This run uses the IHP SG13G2 PDK with a modified .lib file. The gates' delay, capacitance and power values were changed, so the results differ from those of the original IHP SG13G2. The other PDK files (.lef, .gds, wire RC) are unchanged.

--- config.mk ---
export PLATFORM = ihp-sg13g2
export DESIGN_NAME = bcd_to_min_bin
export DESIGN_NICKNAME = d
export VERILOG_FILES = /design/src/rtl/bcd_to_min_bin.sv
export SDC_FILE = /design/constraint.sdc
export NUM_CORES = 1
export LEC_CHECK = 0
export BUFFER_PORTS_ARGS = -buffer_cell sg13g2_buf_2
export CAP_MARGIN = 0
export CORE_MARGIN = 35
export CORE_UTILIZATION = 40
export DETAILED_ROUTE_END_ITERATION = 10
export GPL_TIMING_DRIVEN = 0
export LIB_FILES = /design/modified/sg13g2_stdcell_typ_1p20V_25C.lib
export PLACE_DENSITY = 0.66
export REMOVE_ABC_BUFFERS = 1
export SLEW_MARGIN = 20
export SYNTH_ARGS = -nofsm -noshare
export SYNTH_HDL_FRONTEND = slang
export SYNTH_SLANG_ARGS = --single-unit
--- constraint.sdc ---
create_clock -name clk -period 2.6 [get_ports clk]
set_input_delay 0.52 -clock clk [delete_from_list [all_inputs] [get_ports clk]]
set_output_delay 0.52 -clock clk [all_outputs]
set_load 0.02 [all_outputs]
--- src/rtl/bcd_to_min_bin.sv ---
// bcd_to_min_bin: sequential BCD-to-binary minute encoder, the reverse path of
// the minute decoder. It takes one BCD minute byte (01..MAX_BCD) from the RTC
// read sequencer and returns the 6-bit index (value - OFFSET) through an
// iterative reverse double-dabble. Both sides use a valid/ready handshake.
//
// Optional feature: define BCD_TO_MIN_BIN_ERRCNT_EN to build a saturating
// counter of rejected inputs on err_count. When it is not defined, the port
// reads 8'h00 and no counter is built.
//
// state  | meaning
// -------+-----------------------------------------------------------
// IDLE   | waiting for an input transfer (in_ready = en)
// CHECK  | range/format check of the captured byte
// CONV   | 7 shift/correct iterations of reverse double-dabble
// FIN    | apply OFFSET, load bin_out
// DONE   | present result; out_valid rises one cycle after entry

module bcd_to_min_bin #(
  parameter logic [7:0] MAX_BCD = 8'h59,
  parameter int         OFFSET  = 1
) (
  input  logic       clk,
  input  logic       reset,
  input  logic       en,
  input  logic [7:0] bcd_in,
  input  logic       in_valid,
  output logic       in_ready,
  output logic [5:0] bin_out,
  output logic       err,
  output logic       out_valid,
  input  logic       out_ready,
  output logic [7:0] err_count
);

  typedef enum logic [2:0] {
    S_IDLE  = 3'd0,
    S_CHECK = 3'd1,
    S_CONV  = 3'd2,
    S_FIN   = 3'd3,
    S_DONE  = 3'd4
  } state_t;

  state_t      r_state;
  state_t      w_next;

  // {bcd[7:0], bin[6:0]}; the BCD digits drain into the binary field.
  logic [14:0] r_sr;
  logic [2:0]  r_cnt;
  logic [5:0]  r_bin;
  logic        r_err;
  logic        r_out_valid;

  logic        w_in_xfer;
  logic        w_out_xfer;
  logic        w_invalid;
  logic [7:0]  w_bcd;
  logic [14:0] w_shr;
  logic [14:0] w_step;
  logic [5:0]  w_fin;

  assign in_ready   = (r_state == S_IDLE) && en && !reset;
  assign w_in_xfer  = in_valid && in_ready;
  assign w_out_xfer = r_out_valid && out_ready;

  assign bin_out   = r_bin;
  assign err       = r_err;
  assign out_valid = r_out_valid;

  assign w_bcd     = r_sr[14:7];
  assign w_invalid = (w_bcd[7:4] > 4'd9) || (w_bcd[3:0] > 4'd9) ||
                     (w_bcd == 8'h00) || (w_bcd > MAX_BCD);

  // Low 6 bits of (bin - OFFSET); identical to a 7-bit subtract truncated.
  assign w_fin = r_sr[5:0] - 6'(OFFSET);

  assign w_shr = {1'b0, r_sr[14:1]};

  // One reverse double-dabble step: shift right, then pull 3 from any BCD
  // nibble that reached 8 so it stays a valid decimal digit after halving.
  always_comb begin
    w_step = w_shr;
    if (w_shr[14:11] >= 4'd8) w_step[14:11] = w_shr[14:11] - 4'd3;
    if (w_shr[10:7]  >= 4'd8) w_step[10:7]  = w_shr[10:7]  - 4'd3;
  end

  // State register.
  always_ff @(posedge clk) begin
    if (reset) r_state <= S_IDLE;
    else       r_state <= w_next;
  end

  // Next-state decode.
  always_comb begin
    w_next = r_state;
    case (r_state)
      S_IDLE:  if (w_in_xfer) w_next = S_CHECK;
      S_CHECK: w_next = w_invalid ? S_DONE : S_CONV;
      S_CONV:  if (r_cnt == 3'd6) w_next = S_FIN;
      S_FIN:   w_next = S_DONE;
      S_DONE:  if (w_out_xfer) w_next = S_IDLE;
      default: w_next = S_IDLE;
    endcase
  end

  // Datapath: capture, iterate, finalise and hold the result until accepted.
  always_ff @(posedge clk) begin
    if (reset) begin
      r_sr        <= '0;
      r_cnt       <= '0;
      r_bin       <= '0;
      r_err       <= 1'b0;
      r_out_valid <= 1'b0;
    end else begin
      case (r_state)
        S_IDLE: begin
          if (w_in_xfer) r_sr <= {bcd_in, 7'd0};
        end
        S_CHECK: begin
          r_cnt <= '0;
          if (w_invalid) begin
            r_err <= 1'b1;
            r_bin <= '0;
          end
        end
        S_CONV: begin
          r_sr  <= w_step;
          r_cnt <= r_cnt + 3'd1;
        end
        S_FIN: begin
          r_bin <= w_fin;
          r_err <= 1'b0;
        end
        S_DONE: begin
          if (!r_out_valid)   r_out_valid <= 1'b1;
          else if (out_ready) r_out_valid <= 1'b0;
        end
        default: ;
      endcase
    end
  end

`ifdef BCD_TO_MIN_BIN_ERRCNT_EN
  logic [7:0] r_err_count;

  // Count accepted error results, saturating at 8'hFF.
  always_ff @(posedge clk) begin
    if (reset)
      r_err_count <= '0;
    else if (w_out_xfer && r_err && (r_err_count != 8'hFF))
      r_err_count <= r_err_count + 8'd1;
  end

  assign err_count = r_err_count;
`else
  assign err_count = 8'h00;
`endif

endmodule

--- ihp-sg13g2_excerpts/config.mk ---
# From ihp-sg13g2/config.mk (excerpt)
# The design's config.mk overrides what is set with ?=.
export DONT_USE_CELLS += \
sg13g2_lgcp_1 \
sg13g2_sighold \
sg13g2_slgcp_1 \
sg13g2_dfrbp_2
export CORE_MARGIN ?= 17.5
export PLACE_DENSITY ?= 0.65
export MIN_ROUTING_LAYER    ?= Metal2
export MAX_ROUTING_LAYER    ?= Metal5
--- ihp-sg13g2_excerpts/tech.lef ---
# From ihp-sg13g2/lef/sg13g2_tech.lef (excerpt)
LAYER Metal1
  TYPE ROUTING ;
  DIRECTION HORIZONTAL ;
  PITCH 0.42 ;
  WIDTH 0.16 ;
END Metal1
LAYER Metal2
  TYPE ROUTING ;
  DIRECTION VERTICAL ;
  PITCH 0.48 ;
  WIDTH 0.20 ;
END Metal2
LAYER Metal3
  TYPE ROUTING ;
  DIRECTION HORIZONTAL ;
  PITCH 0.42 ;
  WIDTH 0.20 ;
END Metal3
LAYER Metal4
  TYPE ROUTING ;
  DIRECTION VERTICAL ;
  PITCH 0.48 ;
  WIDTH 0.20 ;
END Metal4
LAYER Metal5
  TYPE ROUTING ;
  DIRECTION HORIZONTAL ;
  PITCH 0.42 ;
  WIDTH 0.20 ;
END Metal5
# From ihp-sg13g2/lef/sg13g2_stdcell.lef (excerpt)
SITE CoreSite
  CLASS CORE ;
  SIZE 0.48 BY 3.78 ;
END CoreSite
--- ihp-sg13g2_excerpts/setRC.tcl ---
# From ihp-sg13g2/setRC.tcl (excerpt)
# kohm/um and pF/um, for estimates until the routed wires are extracted.
set_layer_rc -layer Metal2 -resistance 2.53519E-03 -capacitance 1.69121E-04
set_layer_rc -layer Metal3 -resistance 1.54329E-03 -capacitance 1.82832E-04
set_layer_rc -layer Metal4 -resistance 6.31424E-04 -capacitance 1.66454E-04
set_layer_rc -layer Metal5 -resistance 6.84051E-04 -capacitance 8.57431E-05
set_wire_rc -signal -resistance 2.07259E-03 -capacitance 1.73072E-04
set_wire_rc -clock -resistance 2.48603E-03 -capacitance 1.44812E-04
--- ihp-sg13g2_excerpts/modified/cells.lib ---
/* Modified .lib (not the original IHP SG13G2 values) */
/* Excerpt of the modified library that the flow read. Cells: for some kinds of gate, the type with
   the most total area after synthesis (run 1). Some cells of the worst setup path after synthesis
   (run 1) are included. Delay tables are given for some arcs of that path, cut to the rows and
   columns near its slews and loads. Further tables are examples, with their first few index points
   only. Everything else is left out. */
/* /design/modified/sg13g2_stdcell_typ_1p20V_25C.lib (modified) */
library (sg13g2_stdcell_typ_1p20V_25C) {
  delay_model : table_lookup;
  capacitive_load_unit (1,pf);
  leakage_power_unit : "1pW";
  time_unit : "1ns";
  voltage_unit : "1V";
  input_threshold_pct_fall : 50;
  input_threshold_pct_rise : 50;
  nom_voltage : 1.2;
  output_threshold_pct_fall : 50;
  output_threshold_pct_rise : 50;
  slew_lower_threshold_pct_fall : 20;
  slew_lower_threshold_pct_rise : 20;
  slew_upper_threshold_pct_fall : 80;
  slew_upper_threshold_pct_rise : 80;
  power_lut_template (POWER_7x7ds1) {
    variable_1 : input_transition_time;
    variable_2 : total_output_net_capacitance;
  }
  lu_table_template (TIMING_DELAY_7x7ds1) {
    variable_1 : input_net_transition;
    variable_2 : total_output_net_capacitance;
  }
  power_lut_template (passive_POWER_7x1ds1) {
    variable_1 : input_transition_time;
  }
  cell (sg13g2_a21oi_1) {
    area : 9.072;
    cell_leakage_power : 93.8711;
    pin (Y) {
      direction : "output";
      function : "!((A1*A2)+B1)";
      timing () {
        related_pin : "A1";
        timing_sense : negative_unate;
        timing_type : combinational;
        cell_rise (TIMING_DELAY_7x7ds1) {
          index_1 ("0.0186, 0.0966, 0.174");
          index_2 ("0.001, 0.0234, 0.039");
          values ( \
            "0.0511321, 0.194786, 0.292922", \
            "0.0791861, 0.230167, 0.328765", \
            "0.0945429, 0.259913, 0.359765" \
          );
        }
      }
      internal_power () {
        related_pin : "B1";
        rise_power (POWER_7x7ds1) {
          index_1 ("0.0186, 0.0966");
          index_2 ("0.001, 0.0234");
          values ( \
            "0.0019843, 0.00238021", \
            "0.00193171, 0.00216001" \
          );
        }
      }
    }
    pin (A1) {
      direction : "input";
      capacitance : 0.00226044;
    }
    pin (A2) {
      direction : "input";
      capacitance : 0.00228712;
    }
    pin (B1) {
      direction : "input";
      capacitance : 0.00215872;
    }
  }
  cell (sg13g2_and3_1) {
    area : 12.7008;
    cell_leakage_power : 71.8644;
    pin (X) {
      direction : "output";
      function : "(A*B*C)";
      timing () {
        related_pin : "A";
        timing_sense : positive_unate;
        timing_type : combinational;
        cell_rise (TIMING_DELAY_7x7ds1) {
          index_1 ("0.0186, 0.0966, 0.174");
          index_2 ("0.001, 0.0234");
          values ( \
            "0.0611323, 0.112545", \
            "0.082756, 0.134516", \
            "0.0984973, 0.151301" \
          );
        }
      }
    }
    pin (A) {
      direction : "input";
      capacitance : 0.0019525;
    }
    pin (B) {
      direction : "input";
      capacitance : 0.0019361;
    }
    pin (C) {
      direction : "input";
      capacitance : 0.00194231;
    }
  }
  cell (sg13g2_buf_1) {
    area : 7.2576;
    cell_leakage_power : 55.1585;
    pin (X) {
      direction : "output";
      function : "A";
      timing () {
        related_pin : "A";
        timing_sense : positive_unate;
        timing_type : combinational;
        cell_fall (TIMING_DELAY_7x7ds1) {
          index_1 ("0.0186, 0.0966, 0.174");
          index_2 ("0.001, 0.0234, 0.039");
          values ( \
            "0.0521713, 0.106812, 0.141346", \
            "0.0846265, 0.140715, 0.175314", \
            "0.104367, 0.161829, 0.196537" \
          );
        }
      }
    }
    pin (A) {
      direction : "input";
      capacitance : 0.00169754;
    }
  }
  cell (sg13g2_dfrbpq_1) {
    area : 48.9888;
    cell_leakage_power : 321.625;
    pin (Q) {
      direction : "output";
      function : "IQ";
      timing () {
        related_pin : "CLK";
        timing_sense : non_unate;
        timing_type : rising_edge;
        cell_rise (TIMING_DELAY_7x7ds1) {
          index_1 ("0.0186, 0.0966, 0.174");
          index_2 ("0.001, 0.0234");
          values ( \
            "0.135991, 0.192754", \
            "0.168678, 0.225941", \
            "0.19101, 0.248168" \
          );
        }
      }
    }
    pin (CLK) {
      direction : "input";
      capacitance : 0.00282507;
      internal_power () {
        rise_power (passive_POWER_7x1ds1) {
          index_1 ("0.0186, 0.0966, 0.174");
          values ( \
            "0.0079537, 0.00767556, 0.00769457" \
          );
        }
      }
    }
    pin (D) {
      direction : "input";
      capacitance : 0.00144801;
    }
    pin (RESET_B) {
      direction : "input";
      capacitance : 0.00518839;
    }
    ff (IQ,IQN) {
      clear : "RESET_B'";
      clocked_on : "CLK";
      next_state : "D";
    }
  }
  cell (sg13g2_inv_1) {
    area : 5.4432;
    cell_leakage_power : 31.5016;
    pin (Y) {
      direction : "output";
      function : "!(A)";
      timing () {
        related_pin : "A";
        timing_sense : negative_unate;
        timing_type : combinational;
        cell_rise (TIMING_DELAY_7x7ds1) {
          index_1 ("0.0186, 0.0966");
          index_2 ("0.001, 0.0234, 0.039");
          values ( \
            "0.0207703, 0.0857459, 0.129418", \
            "0.0402317, 0.128653, 0.174065" \
          );
        }
      }
    }
    pin (A) {
      direction : "input";
      capacitance : 0.00289612;
    }
  }
  cell (sg13g2_mux2_1) {
    area : 18.144;
    cell_leakage_power : 142.877;
    pin (X) {
      direction : "output";
      function : "(!S*A0)+(S*A1)";
      timing () {
        related_pin : "A0";
        timing_sense : positive_unate;
        timing_type : combinational;
        cell_rise (TIMING_DELAY_7x7ds1) {
          index_1 ("0.0186, 0.0966");
          index_2 ("0.001, 0.0234");
          values ( \
            "0.080873, 0.153164", \
            "0.117227, 0.189858" \
          );
        }
      }
    }
    pin (A0) {
      direction : "input";
      capacitance : 0.00222444;
    }
    pin (A1) {
      direction : "input";
      capacitance : 0.00230769;
    }
    pin (S) {
      direction : "input";
      capacitance : 0.00404025;
    }
  }
  cell (sg13g2_nand2_1) {
    area : 7.2576;
    cell_leakage_power : 51.9972;
    pin (Y) {
      direction : "output";
      function : "!(A*B)";
      timing () {
        related_pin : "A";
        timing_sense : negative_unate;
        timing_type : combinational;
        cell_rise (TIMING_DELAY_7x7ds1) {
          index_1 ("0.0186, 0.0966, 0.174");
          index_2 ("0.001, 0.0234, 0.039");
          values ( \
            "0.0174929, 0.0668824, 0.100174", \
            "0.0336533, 0.099725, 0.134204", \
            "0.0417181, 0.125747, 0.164344" \
          );
        }
      }
    }
    pin (A) {
      direction : "input";
      capacitance : 0.0026262;
    }
    pin (B) {
      direction : "input";
      capacitance : 0.00271009;
    }
  }
  cell (sg13g2_nor2_1) {
    area : 7.2576;
    cell_leakage_power : 52.2418;
    pin (Y) {
      direction : "output";
      function : "!(A+B)";
    }
    pin (A) {
      direction : "input";
      capacitance : 0.00215888;
    }
    pin (B) {
      direction : "input";
      capacitance : 0.00207253;
    }
  }
  cell (sg13g2_nor4_1) {
    area : 10.8864;
    pin (Y) {
      direction : "output";
      function : "!(A+B+C+D)";
      timing () {
        related_pin : "C";
        timing_sense : negative_unate;
        timing_type : combinational;
        cell_rise (TIMING_DELAY_7x7ds1) {
          index_1 ("0.0186, 0.0966");
          index_2 ("0.001, 0.0234");
          values ( \
            "0.0615078, 0.229665", \
            "0.0765866, 0.245944" \
          );
        }
      }
    }
    pin (A) {
      direction : "input";
      capacitance : 0.00212059;
    }
    pin (B) {
      direction : "input";
      capacitance : 0.00213213;
    }
    pin (C) {
      direction : "input";
      capacitance : 0.00211035;
    }
    pin (D) {
      direction : "input";
      capacitance : 0.00201114;
    }
  }
  cell (sg13g2_o21ai_1) {
    area : 9.072;
    cell_leakage_power : 119.042;
    pin (Y) {
      direction : "output";
      function : "!((A1+A2)*B1)";
      timing () {
        related_pin : "A1";
        timing_sense : negative_unate;
        timing_type : combinational;
        cell_rise (TIMING_DELAY_7x7ds1) {
          index_1 ("0.0186, 0.0966, 0.174");
          index_2 ("0.001, 0.0234, 0.039");
          values ( \
            "0.0487943, 0.163248, 0.241618", \
            "0.0696043, 0.186903, 0.265481", \
            "0.0831353, 0.207148, 0.286013" \
          );
        }
      }
      internal_power () {
        related_pin : "B1";
        rise_power (POWER_7x7ds1) {
          index_1 ("0.0186, 0.0966, 0.174");
          index_2 ("0.001, 0.0234");
          values ( \
            "0.00155353, 0.00202463", \
            "0.00141284, 0.00180812", \
            "0.00154886, 0.00167542" \
          );
        }
      }
    }
    pin (A1) {
      direction : "input";
      capacitance : 0.0034727;
    }
    pin (A2) {
      direction : "input";
      capacitance : 0.00344082;
    }
    pin (B1) {
      direction : "input";
      capacitance : 0.00330592;
    }
  }
  cell (sg13g2_or3_1) {
    area : 12.7008;
    cell_leakage_power : 99.9769;
    pin (X) {
      direction : "output";
      function : "(A+B+C)";
      timing () {
        related_pin : "A";
        timing_sense : positive_unate;
        timing_type : combinational;
        cell_rise (TIMING_DELAY_7x7ds1) {
          index_1 ("0.0186, 0.0966");
          index_2 ("0.001, 0.0234");
          values ( \
            "0.0645564, 0.132197", \
            "0.105442, 0.173477" \
          );
        }
      }
    }
    pin (A) {
      direction : "input";
      capacitance : 0.00189379;
    }
    pin (B) {
      direction : "input";
      capacitance : 0.00184517;
    }
    pin (C) {
      direction : "input";
      capacitance : 0.00175425;
    }
  }
  cell (sg13g2_tiehi) {
    area : 7.2576;
    cell_leakage_power : 26.7104;
    pin (L_HI) {
      direction : "output";
      function : "1";
    }
  }
  cell (sg13g2_xnor2_1) {
    area : 14.5152;
    cell_leakage_power : 114.913;
    pin (Y) {
      direction : "output";
      function : "!(A^B)";
      timing () {
        related_pin : "A";
        timing_sense : non_unate;
        timing_type : combinational;
        cell_rise (TIMING_DELAY_7x7ds1) {
          index_1 ("0.0186, 0.0966");
          index_2 ("0.001, 0.0234, 0.039");
          values ( \
            "0.0620116, 0.212513, 0.315036", \
            "0.0934091, 0.249185, 0.352122" \
          );
        }
      }
    }
    pin (A) {
      direction : "input";
      capacitance : 0.00477852;
    }
    pin (B) {
      direction : "input";
      capacitance : 0.00432506;
    }
  }
}
The following results are with the modified .lib, not the original.
-- Cells and area after synthesis (run 1), for the excerpt's cell types
- instances and area (library cell ; number ; area (um^2)):
    dfrbpq_1 ; 29 ; 1420.7
    o21ai_1 ; 20 ; 181.4
    a21oi_1 ; 14 ; 127.0
    buf_1 ; 16 ; 116.1
    nor2_1 ; 14 ; 101.6
    nand2_1 ; 12 ; 87.1
    and3_1 ; 4 ; 50.8
    inv_1 ; 9 ; 49.0
    nor4_1 ; 4 ; 43.5
    or3_1 ; 3 ; 38.1
    xnor2_1 ; 2 ; 29.0
    mux2_1 ; 1 ; 18.1
    tiehi ; 1 ; 7.3
    other types (17) ; 65 ; 701.9
    total ; 194 ; 2971.7

-- Cell delays on the worst setup path before layout (run 1)
No wires, ideal clock.
- kind: input to output
- arrival at the input port: 0.5200 ns
- arcs (library cell ; timing arc ; edges ; slew at the input (ns) ; fanout ; load (pF) ; arc delay (ns) ; output arrival (ns)):
    buf_1 ; A->X ; fall->fall ; 0.0000 ; 6 ; 0.0110 ; 0.0687 ; 0.5887
    nor4_1 ; C->Y ; fall->rise ; 0.0427 ; 2 ; 0.0228 ; 0.2304 ; 0.8191
- data arrival time: 0.8191 ns
- required time: 2.0800 ns
- slack: 1.2609 ns

The following results are with the modified .lib, not the original.
==> summary.md, run 1 <==
| Metric | Value |
|---|---|
| Final hold slack | `241 ps` |
| Horizontal die dimension | `roughly 160 um` |
| Synth Cell Area | `just under 0.003 mm^2` |
| Via-to-Cell Ratio | `roughly 5.6` |
| Final clock period utilization by the worst path | `61.4%` |
| Average cell area after synthesis | `approximately 15 um^2` |
| Cell-by-cell trace of the critical path | `buf_2 > buf_1 > buf_1 > nor4_1 > buf_2` |
| Maximum clock rate | `626 MHz` |
| Power Dens Cells | `around 220 mW/mm^2` |
| Data arrival time at the worst-slack endpoint | `~1100 ps` |
| Y dimension of the die | `approximately 160 um` |
| Number of global-route vias before repair | `1,408` |
| Worst-case vdd ir drop | `about 3500 uV` |
| Synthesized-area fraction occupied by xor and xnor cells | `less than 1%` |
| Starting density of the core | `between 40% and 50%` |
| Register clock-pin slew on the reported worst setup and hold paths | `around 40 ps` |
| Number of synthesized register bits | `29` |
| Number of buffers added for setup after CTS | `0` |
| Setup_tns | `0 ps` |
| Max-cap viol count | `0` |
| Largest fanout on the critical path | `8` |
| Standard cell with the maximum stage delay on the critical path | `sg13g2_buf_1` |
| Normalized max-slew margin | `88.1%` |
| Post-CTS resize count | `0` |
| Metal4 WL post-DR | `141 um` |
| Leading cell types by count after synthesis | `29 x sg13g2_dfrbpq_1, 20 x sg13g2_o21ai_1, 16 x sg13g2_buf_1` |
| Routed wire per std cell | `~23 um` |
| Remaining routing DRC violations | `0` |
| Leakage power figure | `about 120 nW` |
| Count of vias placed by the detailed router | `about 1,400` |
| Overflow left after global routing | `0` |
| Area growth syn-to-layout | `17.5%` |
| Maximum buffer depth of the clock tree | `2` |
| Number of antenna cells inserted | `0` |
| Total global routing track utilization | `~3.3%` |
| Final setup violation count | `0` |
| Total number of H-tree levels | `3` |
| Type of the worst setup path | `in -> out` |
| Actual transition at the worst max-transition pin | `~300 ps` |
| Number of buffers inserted by hold repair at cts | `0` |
| Clock buffers created by TritonCTS | `9` |
| Ratio of cells with drive above 1 in the final layout | `12.8%` |
| Num rows | `22` |
| Length of the first detailed-routing pass in iterations | `4` |
| Placed insts | `245` |
| Area fraction of the dominant cell type after synthesis | `47.8%` |
| Proportion of synthesized area in mux cells | `less than 1%` |
| Number of library cell types mapped by synthesis | `30` |
| Ranking of synthesized cells by area | `sg13g2_dfrbpq_1 48%, sg13g2_o21ai_1 6.1%, sg13g2_a21oi_1 4.3%` |
| Register area share after synthesis | `between 40% and 50%` |
| Initial antenna violation count | `0` |
| Antenna-violating nets left | `0` |
| Cells after synthesis | `about 190` |
| Root Buffer | `sg13g2_buf_4` |
| Die Footprint | `about 0.024 mm^2` |
| Ports placed on the boundary | `30` |
| Post-synthesis compound-gate area fraction | `a little under a fifth` |
| Worst Path Required | `~2100 ps` |
| Metal2 routed wirelength after detailed routing | `2900 um` |
| Clk sink count | `29` |
| Max Clock Skew | `5.54 ps` |
| Post-detailed-placement half-perimeter wirelength | `4480 um` |
| Filler cells | `between 400 and 500` |
| Min Clock Period, post-route | `around 1600 ps` |
| Detailed Route Iter0 Violations | `slightly below 80` |
| Post-route insts no fill | `between 200 and 300` |
| Synthesized-area fraction occupied by and/or/nand/nor cells | `a little under a quarter` |
| Dominant combinational cell family by area after synthesis | `simple AND/OR/NAND/NOR gates` |
| Maximum number of pins on one net before global-route repair | `9` |
| Nature of the critical path startpoint | `primary input` |
| CP endpoint kind | `primary output` |
| Pins over their fanout limit | `0` |
| Leading area contributor after synthesis | `sg13g2_dfrbpq_1` |
| RSZ-0062 raised after global routing | `false` |
| Number of synthesis warnings | `1` |
| Core footprint | `around 0.007 mm^2` |
| Total count of max-transition violations in the final report | `0` |
| Most frequent cell after synthesis | `sg13g2_dfrbpq_1` |
| Number of hold violations in the final report | `0` |
| Metal3 routed WL | `2770 um` |
| Most instantiated flip-flop cell in the synthesis netlist | `sg13g2_dfrbpq_1` |
| Wirelength, routed | `between 5000 and 6000 um` |
| Global-route wire length before repair | `around 8700 um` |
| Clock tree from TritonCTS | `built` |
| Clk Latency, worst-skew pair | `between 200 and 250 ps` |
| # nets final | `between 200 and 300` |
| Outcome | `finished, final reports clean` |
| Hold Crit Class | `reg -> reg` |
| Number of well-tap cells placed | `0` |
| Maximum single-stage delay on the critical path | `150 ps` |
| Gp weighted congestion | `0.486` |
| Number of port buffers | `21` |
[per-stage QoR]
stage | setup WS, ps | util (%) | total power, mW | cell area, um^2
after floorplan | 1310 | - | 0.502 | 3040
after global placement | 1000 | 45.2 | 0.525 | 3230
after detailed placement | 882 | 46.8 | 0.532 | 3350
after CTS | 992 | 48.9 | 0.767 | 3490
after global routing | 949 | 48.9 | 0.797 | 3490
final | 1000 | 48.9 | 0.762 | 3490
[cells by family (layout without fill, tap and decap cells)]
kind of cell              Yosys count  after routing
and+or+nand+nor                    77             77
AOI/OAI and AO/OA                  53             53
buffers and inverters              30             58
DFF                                29             29
other                               2             37
xor gates and xnor gates            2              2
muxes                               1              1
[cells in the final DEF, fill, tap and decap left out, types with 5 or more instances in the layout]
cell type / count
sg13g2_nand2_1: 12
sg13g2_buf_4: 9
sg13g2_buf_1: 16
sg13g2_nand3_1: 8
sg13g2_dfrbpq_1: 29
sg13g2_a221oi_1: 5
sg13g2_nor2_1: 14
sg13g2_nand2b_1: 8
sg13g2_tiehi: 29
sg13g2_a22oi_1: 8
sg13g2_inv_1: 12
sg13g2_tielo: 8
sg13g2_o21ai_1: 20
sg13g2_buf_2: 21
sg13g2_a21oi_1: 14
sg13g2_nor3_1: 8
[path summary, 6_finish.rpt]
check,slack (ps),to,start,depth (start not counted)
worst min-delay path,240,bin_out[0],bin_out[0],2
worst max register to register,1320,r_sr[9],r_state[0],8
worst min register to register,240,bin_out[0],bin_out[0],2
worst max-delay path,1000,in_ready,reset,5
[power by group]
| part | internal [mW] | switching (mW) |
|---|---|---|
| Combinational | 0.0252 | 0.0477 |
| Sequential | 0.448 | 0.00837 |
| Clock | 0.122 | 0.111 |
| Total | 0.594 | 0.167 |
[sequential cells by signal (all words and copies together) (netlist names)]
| register | count |
|---|---|
| out_valid | 1 |
| r_state | 3 |
| r_sr | 15 |
| r_cnt | 3 |
| err | 1 |
| bin_out | 6 |
[critical path: cells and delay by family]
family | cells | cell delay (ps)
simple gates | 1 | 120
buf+inv | 4 | 430
[area by class of cell]
cell class | instances | area (um^2) | area share [%]
Clock buffer | 9 | 131 | 3.74
Timing Repair Buffer | 37 | 307 | 8.78
Tie cell | 37 | 269 | 7.69
Multi-Input combinational cell | 133 | 1300 | 37.2
Sequential cell | 29 | 1420 | 40.7
Inverter | 9 | 49.0 | 1.40
Clock inverter | 3 | 16.3 | 0.468
[per-layer routing]
layer   track usage [%]  vias up  share of wire (%)
Metal1                -      779                  -
Metal2             7.84      632                 50
Metal3             5.53       30                 48
Metal4                0        0                2.4
Metal5                0        -                  0
Power figures use the tool's default switching activity.
==> run 2, diff against run 1 <==
ABC_AREA = 1   (was unset)
PLACE_DENSITY = 0.68   (was 0.66)
clock period = 1.3 ns   (was 2.6 ns; I/O delays follow)
The following results are with the modified .lib, not the original.
==> summary.md, run 2 <==
| Metric | Value |
|---|---|
| Starting density of the core | `42.6% (+0.97 points)` |
| Gp weighted congestion | `0.492 (+1.2%)` |
| Actual transition at the worst max-transition pin | `227 ps (-72.2 ps)` |
| Crit path setup slack, layout | `161 ps (-843 ps)` |
| Maximum number of pins on one net before global-route repair | `9 (unchanged)` |
| Part of the total power dissipated in combinational logic | `27.7% (+18 points)` |
| CP endpoint kind | `primary output` |
| Net switching fraction of the power | `31.7% (+9.8 points)` |
| Via-to-Cell Ratio | `4.57 (-19%)` |
| Worst-case vdd ir drop | `11,200 uV (+220%)` |
| Data arrival time at the worst-slack endpoint | `880 ps (-200 ps)` |
| Normalized max-slew margin | `90.9% (+2.9 points)` |
| Leading area contributor after synthesis | `sg13g2_dfrbpq_1` |
| Detailed Route Iter0 Violations | `73 (-6.4%)` |
| Number of synthesis warnings | `1 (unchanged)` |
| Post-CTS resize count | `0 (unchanged)` |
| Number of synthesized register bits | `29 (unchanged)` |
| Number of well-tap cells placed | `0 (unchanged)` |
| Maximum buffer depth of the clock tree | `2 (unchanged)` |
| Root Buffer | `sg13g2_buf_4` |
| Most instantiated flip-flop cell in the synthesis netlist | `sg13g2_dfrbpq_1` |
| Average cell area after synthesis | `13.5 um^2 (-12%)` |
| Cell-by-cell trace of the critical path | `buf_2 > buf_1 > buf_1 > inv_8 > nand2_2 > nor2_1 > buf_2` |
| Final Cell Area | `0.00364 mm^2 (+4.2%)` |
| Worst slack after detailed placement | `41.3 ps (-841 ps)` |
| Ports placed on the boundary | `30 (unchanged)` |
| Num rows | `22 (unchanged)` |
| Post-layout power | `2.11 mW (+180%)` |
| Internal power consumption | `1.44 mW (+140%)` |
| Register with the most flip-flops | `r_sr` |
| Critical register-to-register path endpoint | `r_sr[5]` |
| Clock network fraction of total power | `21.5% (-9.1 points)` |
| Crit path to | `in_ready` |
| Number of buffers inserted by hold repair at cts | `0 (unchanged)` |
| Sequential fraction of design power | `50.8% (-9.1 points)` |
| Metal2 routed wirelength after detailed routing | `3170 um (+9.0%)` |
| Number of antenna cells inserted | `0 (unchanged)` |
| Number of hold violations in the final report | `0 (unchanged)` |
| # nets final | `308 (+14%)` |
| Pins over their fanout limit | `0 (unchanged)` |
| Horizontal die dimension | `158 um (+1.4%)` |
| Reg-to-reg setup timing slack | `320 ps (-1000 ps)` |
| Standard cell area after detailed placement | `0.00349 mm^2 (+4.4%)` |
| Die Footprint | `0.0251 mm^2 (+2.8%)` |
| Core footprint | `0.00734 mm^2 (+2.8%)` |
| Register area share after synthesis | `45.4% (-2.4 points)` |
| Clk Latency, worst-skew pair | `210 ps (about the same)` |
| Cells after synthesis | `231 (+19%)` |
| Leading cell types by count after synthesis | `71 x sg13g2_nor2_1, 29 x sg13g2_dfrbpq_1, 24 x sg13g2_nor2b_1` |
| Most frequent cells in the layout | `71 x sg13g2_nor2_1, 29 x sg13g2_dfrbpq_1, 29 x sg13g2_tiehi` |
| Cell count of the worst reg-to-reg path | `9 (+1)` |
| RSZ-0062 raised after global routing | `false` |
| Total number of H-tree levels | `3 (unchanged)` |
| Final clock period utilization by the worst path | `roughly 88%` |
| Hold Crit Class | `in -> reg` |
| Max Clock Skew | `4.80 ps (-0.739 ps)` |
| Outcome | `finished, final reports clean` |
| Ranking of synthesized cells by area | `sg13g2_dfrbpq_1 45%, sg13g2_nor2_1 16%, sg13g2_nor2b_1 7.0%` |
| Final setup violation count | `0 (unchanged)` |
| Switching pwr | `0.668 mW (+300%)` |
| Setup_tns | `0 ps (unchanged)` |
| Min Clock Period, post-route | `between 1000 and 1500 ps` |
| Startpoint of the most critical setup path | `reset` |
| Area fraction of the dominant cell type after synthesis | `45.4% (-2.4 points)` |
| Ratio of cells with drive above 1 in the final layout | `15.9% (+3.0 points)` |
| Area growth syn-to-layout | `16.4%` |
| Worst r2r src | `r_state[2]` |
| Metal3 routed WL | `2200 um (-21%)` |
| Largest fanout on the critical path | `8 (unchanged)` |
| Most frequent cell after synthesis | `sg13g2_nor2_1` |
| Total global routing track utilization | `3.08% (-0.21 points)` |
| Clk sink count | `29 (unchanged)` |
| Clock tree from TritonCTS | `built` |
| Antenna-violating nets left | `0 (unchanged)` |
| Number of library cell types mapped by synthesis | `24 (-20%)` |
| Max-cap viol count | `0 (unchanged)` |
| Number of global-route vias before repair | `1,389 (-1.3%)` |
| Total count of max-transition violations in the final report | `0 (unchanged)` |
| Routed wire per std cell | `18.2 um (-19%)` |
| Overflow left after global routing | `0 (unchanged)` |
| Register clock-pin slew on the reported worst setup and hold paths | `40 ps (about the same)` |
| Power Dens Cells | `579 mW/mm^2 (+170%)` |
| Count of vias placed by the detailed router | `1,352 (-6.2%)` |
| Type of the worst setup path | `in -> out` |
| Y dimension of the die | `158 um (+1.4%)` |
| Wirelength, routed | `5390 um (-7.3%)` |
| Maximum single-stage delay on the critical path | `200 ps (+50 ps)` |
| Post-detailed-placement half-perimeter wirelength | `4260 um (-4.9%)` |
| Global-route wire length before repair | `8740 um (unchanged)` |
| Length of the first detailed-routing pass in iterations | `4 (unchanged)` |
| Initial antenna violation count | `0 (unchanged)` |
| Synth Cell Area | `0.00313 mm^2 (+5.2%)` |
| Nature of the critical path startpoint | `primary input` |
| Most common cell after layout, fill and taps aside | `sg13g2_nor2_1` |
| Worst Path Required | `1040 ps (-1040 ps)` |
| Maximum clock rate | `roughly 880 MHz` |
| Standard cell with the maximum stage delay on the critical path | `sg13g2_buf_1` |
| Number of port buffers | `21 (unchanged)` |
| Metal4 WL post-DR | `32 um (-77%)` |
| Leakage power figure | `115 nW (-1.7%)` |
| Remaining routing DRC violations | `0 (unchanged)` |
| Number of buffers added for setup after CTS | `0 (unchanged)` |
| Max reg flops | `15 (unchanged)` |
| Clock buffers created by TritonCTS | `9 (unchanged)` |
==> run 2: cell types whose count changed in the layout (fill, tap and decap cells not counted), sizes merged, moves of 8 or more <==
cell and change:
o21ai -13, a22oi -8, nor2 +62, nor3 +17, inv +16, a21oi -11, nor2b +21
==> run 2: critical path, delay by kind of cell <==
family | cells | cell delay, ps
buffers and inverters | 5 | 520
and+or+nand+nor | 2 | 90
==> run 2: how the worst min path moves through the flow <==
stage	end	start	cells after the start	slack, ps
finish	r_sr[14]	bcd_in[7]	4	230
global route	r_sr[14]	bcd_in[7]	4	210
CTS	r_sr[14]	bcd_in[7]	4	210
detailed placement	err	err	2	220
global placement	err	err	2	220
floorplan	r_sr[13]	r_sr[13]	2	220
==> run 2: metrics by stage <==
stage	hold slack, ps	util, %	cells
after CTS	214	49.6	296
after global routing	207	49.6	296
after floorplan	221	-	253
final	226	49.6	296
after global placement	222	46.6	274
after detailed placement	222	47.6	284
==> run 2: layout make-up <==
| class | count | area (um^2) |
|---|---|---|
| Tie cell | 37 | 269 |
| Sequential cell | 29 | 1420 |
| Fill cell | 473 | 3710 |
| Clock inverter | 3 | 16.3 |
| Clock buffer | 9 | 131 |
| Timing Repair Buffer | 31 | 263 |
| Inverter | 25 | 151 |
| Multi-Input combinational cell | 162 | 1390 |
==> run 2: metal layers <==
layer	up-vias	global-route usage [%]	part of all wire, %
Metal2	523	7.68	59
Metal3	10	4.92	41
Metal4	0	0	0.59
Metal1	819	-	-
Metal5	-	0	0
==> run 2: power by group through the flow <==
stage / Combinational [mW] / Sequential [mW] / Clock [mW]
detailed placement: 0.594 / 1.08 / 0
global route: 0.689 / 1.08 / 0.503
floorplan: 0.367 / 1.08 / 0
CTS: 0.597 / 1.07 / 0.473
global placement: 0.544 / 1.08 / 0
finish: 0.582 / 1.07 / 0.453
==> run 2: cells by family after synthesis <==
kind of cell | count (synthesis) | synth area share, %
and+or+nand+nor | 148 | 40.0
AOI/OAI and AO/OA | 12 | 3.48
other | 2 | 0.464
buffers and inverters | 38 | 9.63
DFF | 29 | 45.4
xor gates and xnor gates | 2 | 0.929
==> run 3, diff against run 2 <==
CORE_ASPECT_RATIO = 0.5   (was unset)
CTS_CLUSTER_SIZE = 6   (was unset)
SKIP_CTS_REPAIR_TIMING = 1   (was unset)
The following results are with the modified .lib, not the original.
==> summary.md, run 3 (same netlist as run 2, synthesis figures left out) <==
| Metric | Value |
|---|---|
| Via-to-Cell Ratio | `4.79 (+4.9%)` |
| Largest fanout on the critical path | `8 (unchanged)` |
| Reg-to-reg setup timing slack | `250 ps (-70 ps)` |
| # nets final | `309 (+0.32%)` |
| Ports placed on the boundary | `30 (unchanged)` |
| Sequential fraction of design power | `50.4% (-0.4 points)` |
| Number of antenna cells inserted | `0 (unchanged)` |
| Maximum buffer depth of the clock tree | `2 (unchanged)` |
| RSZ-0062 raised after global routing | `false` |
| Die Footprint | `0.0258 mm^2 (+3.0%)` |
| Total count of max-transition violations in the final report | `0 (unchanged)` |
| Length of the first detailed-routing pass in iterations | `4 (unchanged)` |
| Gp weighted congestion | `0.512 (+4.1%)` |
| Num rows | `15 (-32%)` |
| Nature of the critical path startpoint | `primary input` |
| Max Clock Skew | `4.79 ps (-0.00694 ps)` |
| Worst-case vdd ir drop | `5870 uV (-47%)` |
| Post-layout power | `2.12 mW (+0.91%)` |
| Wirelength, routed | `5740 um (+6.5%)` |
| Maximum clock rate | `895 MHz (+2.0%)` |
| Overflow left after global routing | `0 (unchanged)` |
| Register with the most flip-flops | `r_sr` |
| Global-route wire length before repair | `9300 um (+6.4%)` |
| Post-detailed-placement half-perimeter wirelength | `4520 um (+6.3%)` |
| Antenna-violating nets left | `0 (unchanged)` |
| Horizontal die dimension | `195 um (+23%)` |
| Number of port buffers | `21 (unchanged)` |
| Core footprint | `0.00708 mm^2 (-3.7%)` |
| Worst r2r src | `r_state[2]` |
| Min Clock Period, post-route | `1120 ps (-22.5 ps)` |
| Number of well-tap cells placed | `0 (unchanged)` |
| Net switching fraction of the power | `32.3% (+0.59 points)` |
| Initial antenna violation count | `0 (unchanged)` |
| Type of the worst setup path | `in -> out` |
| Setup_tns | `0 ps (unchanged)` |
| Final clock period utilization by the worst path | `85.9% (-1.7 points)` |
| Startpoint of the most critical setup path | `reset` |
| Worst Path Required | `1040 ps (about the same)` |
| Number of hold violations in the final report | `0 (unchanged)` |
| Leakage power figure | `108 nW (-5.8%)` |
| Most common cell after layout, fill and taps aside | `sg13g2_nor2_1` |
| Worst min-delay path startpoint | `bcd_in[7]` |
| Number of global-route vias before repair | `1,511 (+8.8%)` |
| Area growth syn-to-layout | `16.7%` |
| Switching pwr | `0.686 mW (+2.8%)` |
| Root Buffer | `sg13g2_buf_4` |
| Clk sink count | `29 (unchanged)` |
| Routed wire per std cell | `19.3 um (+6.1%)` |
| Crit path to | `in_ready` |
| Clock buffers created by TritonCTS | `9 (unchanged)` |
| Maximum number of pins on one net before global-route repair | `9 (unchanged)` |
| Cell count of the worst reg-to-reg path | `8 (-1)` |
| Critical register-to-register path endpoint | `r_cnt[1]` |
| Max-cap viol count | `0 (unchanged)` |
| Final setup violation count | `0 (unchanged)` |
| Max reg flops | `15 (unchanged)` |
| Detailed Route Iter0 Violations | `49 (-33%)` |
| Clock network fraction of total power | `21.6% (about the same)` |
| Pins over their fanout limit | `0 (unchanged)` |
| Internal power consumption | `1.44 mW (about the same)` |
| Count of vias placed by the detailed router | `1,423 (+5.3%)` |
| Total number of H-tree levels | `3 (unchanged)` |
| Outcome | `finished, final reports clean` |
| Most frequent cells in the layout | `71 x sg13g2_nor2_1, 29 x sg13g2_dfrbpq_1, 29 x sg13g2_tiehi` |
| Remaining routing DRC violations | `0 (unchanged)` |
| Part of the total power dissipated in combinational logic | `28.0% (+0.3 points)` |
| Hold Crit Class | `in -> reg` |
| Register clock-pin slew on the reported worst setup and hold paths | `30 ps (about the same)` |
| Data arrival time at the worst-slack endpoint | `860 ps (-20 ps)` |
| Starting density of the core | `44.2% (+1.6 points)` |
| Y dimension of the die | `133 um (-16%)` |
| Clock tree from TritonCTS | `built` |
| Ratio of cells with drive above 1 in the final layout | `15.8% (-0.053 points)` |
| Clk Latency, worst-skew pair | `210 ps (about the same)` |
| Normalized max-slew margin | `91.2% (+0.23 points)` |
| Actual transition at the worst max-transition pin | `222 ps (-5.78 ps)` |
| Power Dens Cells | `583 mW/mm^2 (+0.71%)` |
| CP endpoint kind | `primary output` |
| Total global routing track utilization | `3.19% (+0.12 points)` |
## run 3: cell count changes in the layout (fill, tap and decap cells not counted)
cell and change:
sg13g2_buf_1 +1
## run 3: power by group through the flow
stage               Combinational [mW]  Clock (mW)  Sequential, mW
global route                     0.697       0.516            1.08
floorplan                        0.367           0            1.08
CTS                              0.598       0.475            1.07
global placement                 0.540           0            1.08
finish                           0.595       0.458            1.07
detailed placement               0.591           0            1.08
## run 3: worst max-delay path, stage by stage
cell and delay (ps):
sg13g2_buf_2 50, sg13g2_buf_1 100, sg13g2_buf_1 190, sg13g2_inv_8 60
sg13g2_nand2_2 40, sg13g2_nor2_1 50, sg13g2_buf_2 100
## run 3: cell type report
class                           instances  area (um^2)
Tie cell                               37          269
Multi-Input combinational cell        162         1390
Inverter                               25          151
Sequential cell                        29         1420
Clock buffer                            9          131
Timing Repair Buffer                   32          270
Clock inverter                          3         16.3
Fill cell                             443         3430
## run 3: metrics by stage
stage,std cells,setup WS (ps),utilization (%),hold slack [ps],instance area [um^2]
after floorplan,253,622,-,221,3230
after global placement,274,261,48.3,224,3420
after detailed placement,285,73.1,49.5,222,3500
after CTS,297,179,51.5,216,3650
after global routing,297,136,51.5,214,3650
final,297,183,51.5,230,3650
## run 3: worst min-delay path by stage
stage | slack (ps) | to | depth (start not counted)
after floorplan | 220 | r_sr[13] | 2
after global placement | 220 | err | 2
after detailed placement | 220 | err | 2
after CTS | 220 | r_sr[14] | 4
after global routing | 210 | r_sr[14] | 4
final | 230 | r_sr[14] | 4
## run 3: layer usage
metal   wire (um)  vias up  share of wire (%)  track usage [%]
Metal1          -      823                  -                -
Metal2       2970      583                 52             7.57
Metal3       2670       17                 46             5.43
Metal4         98        0                1.7                0
Metal5          0        -                  0                0
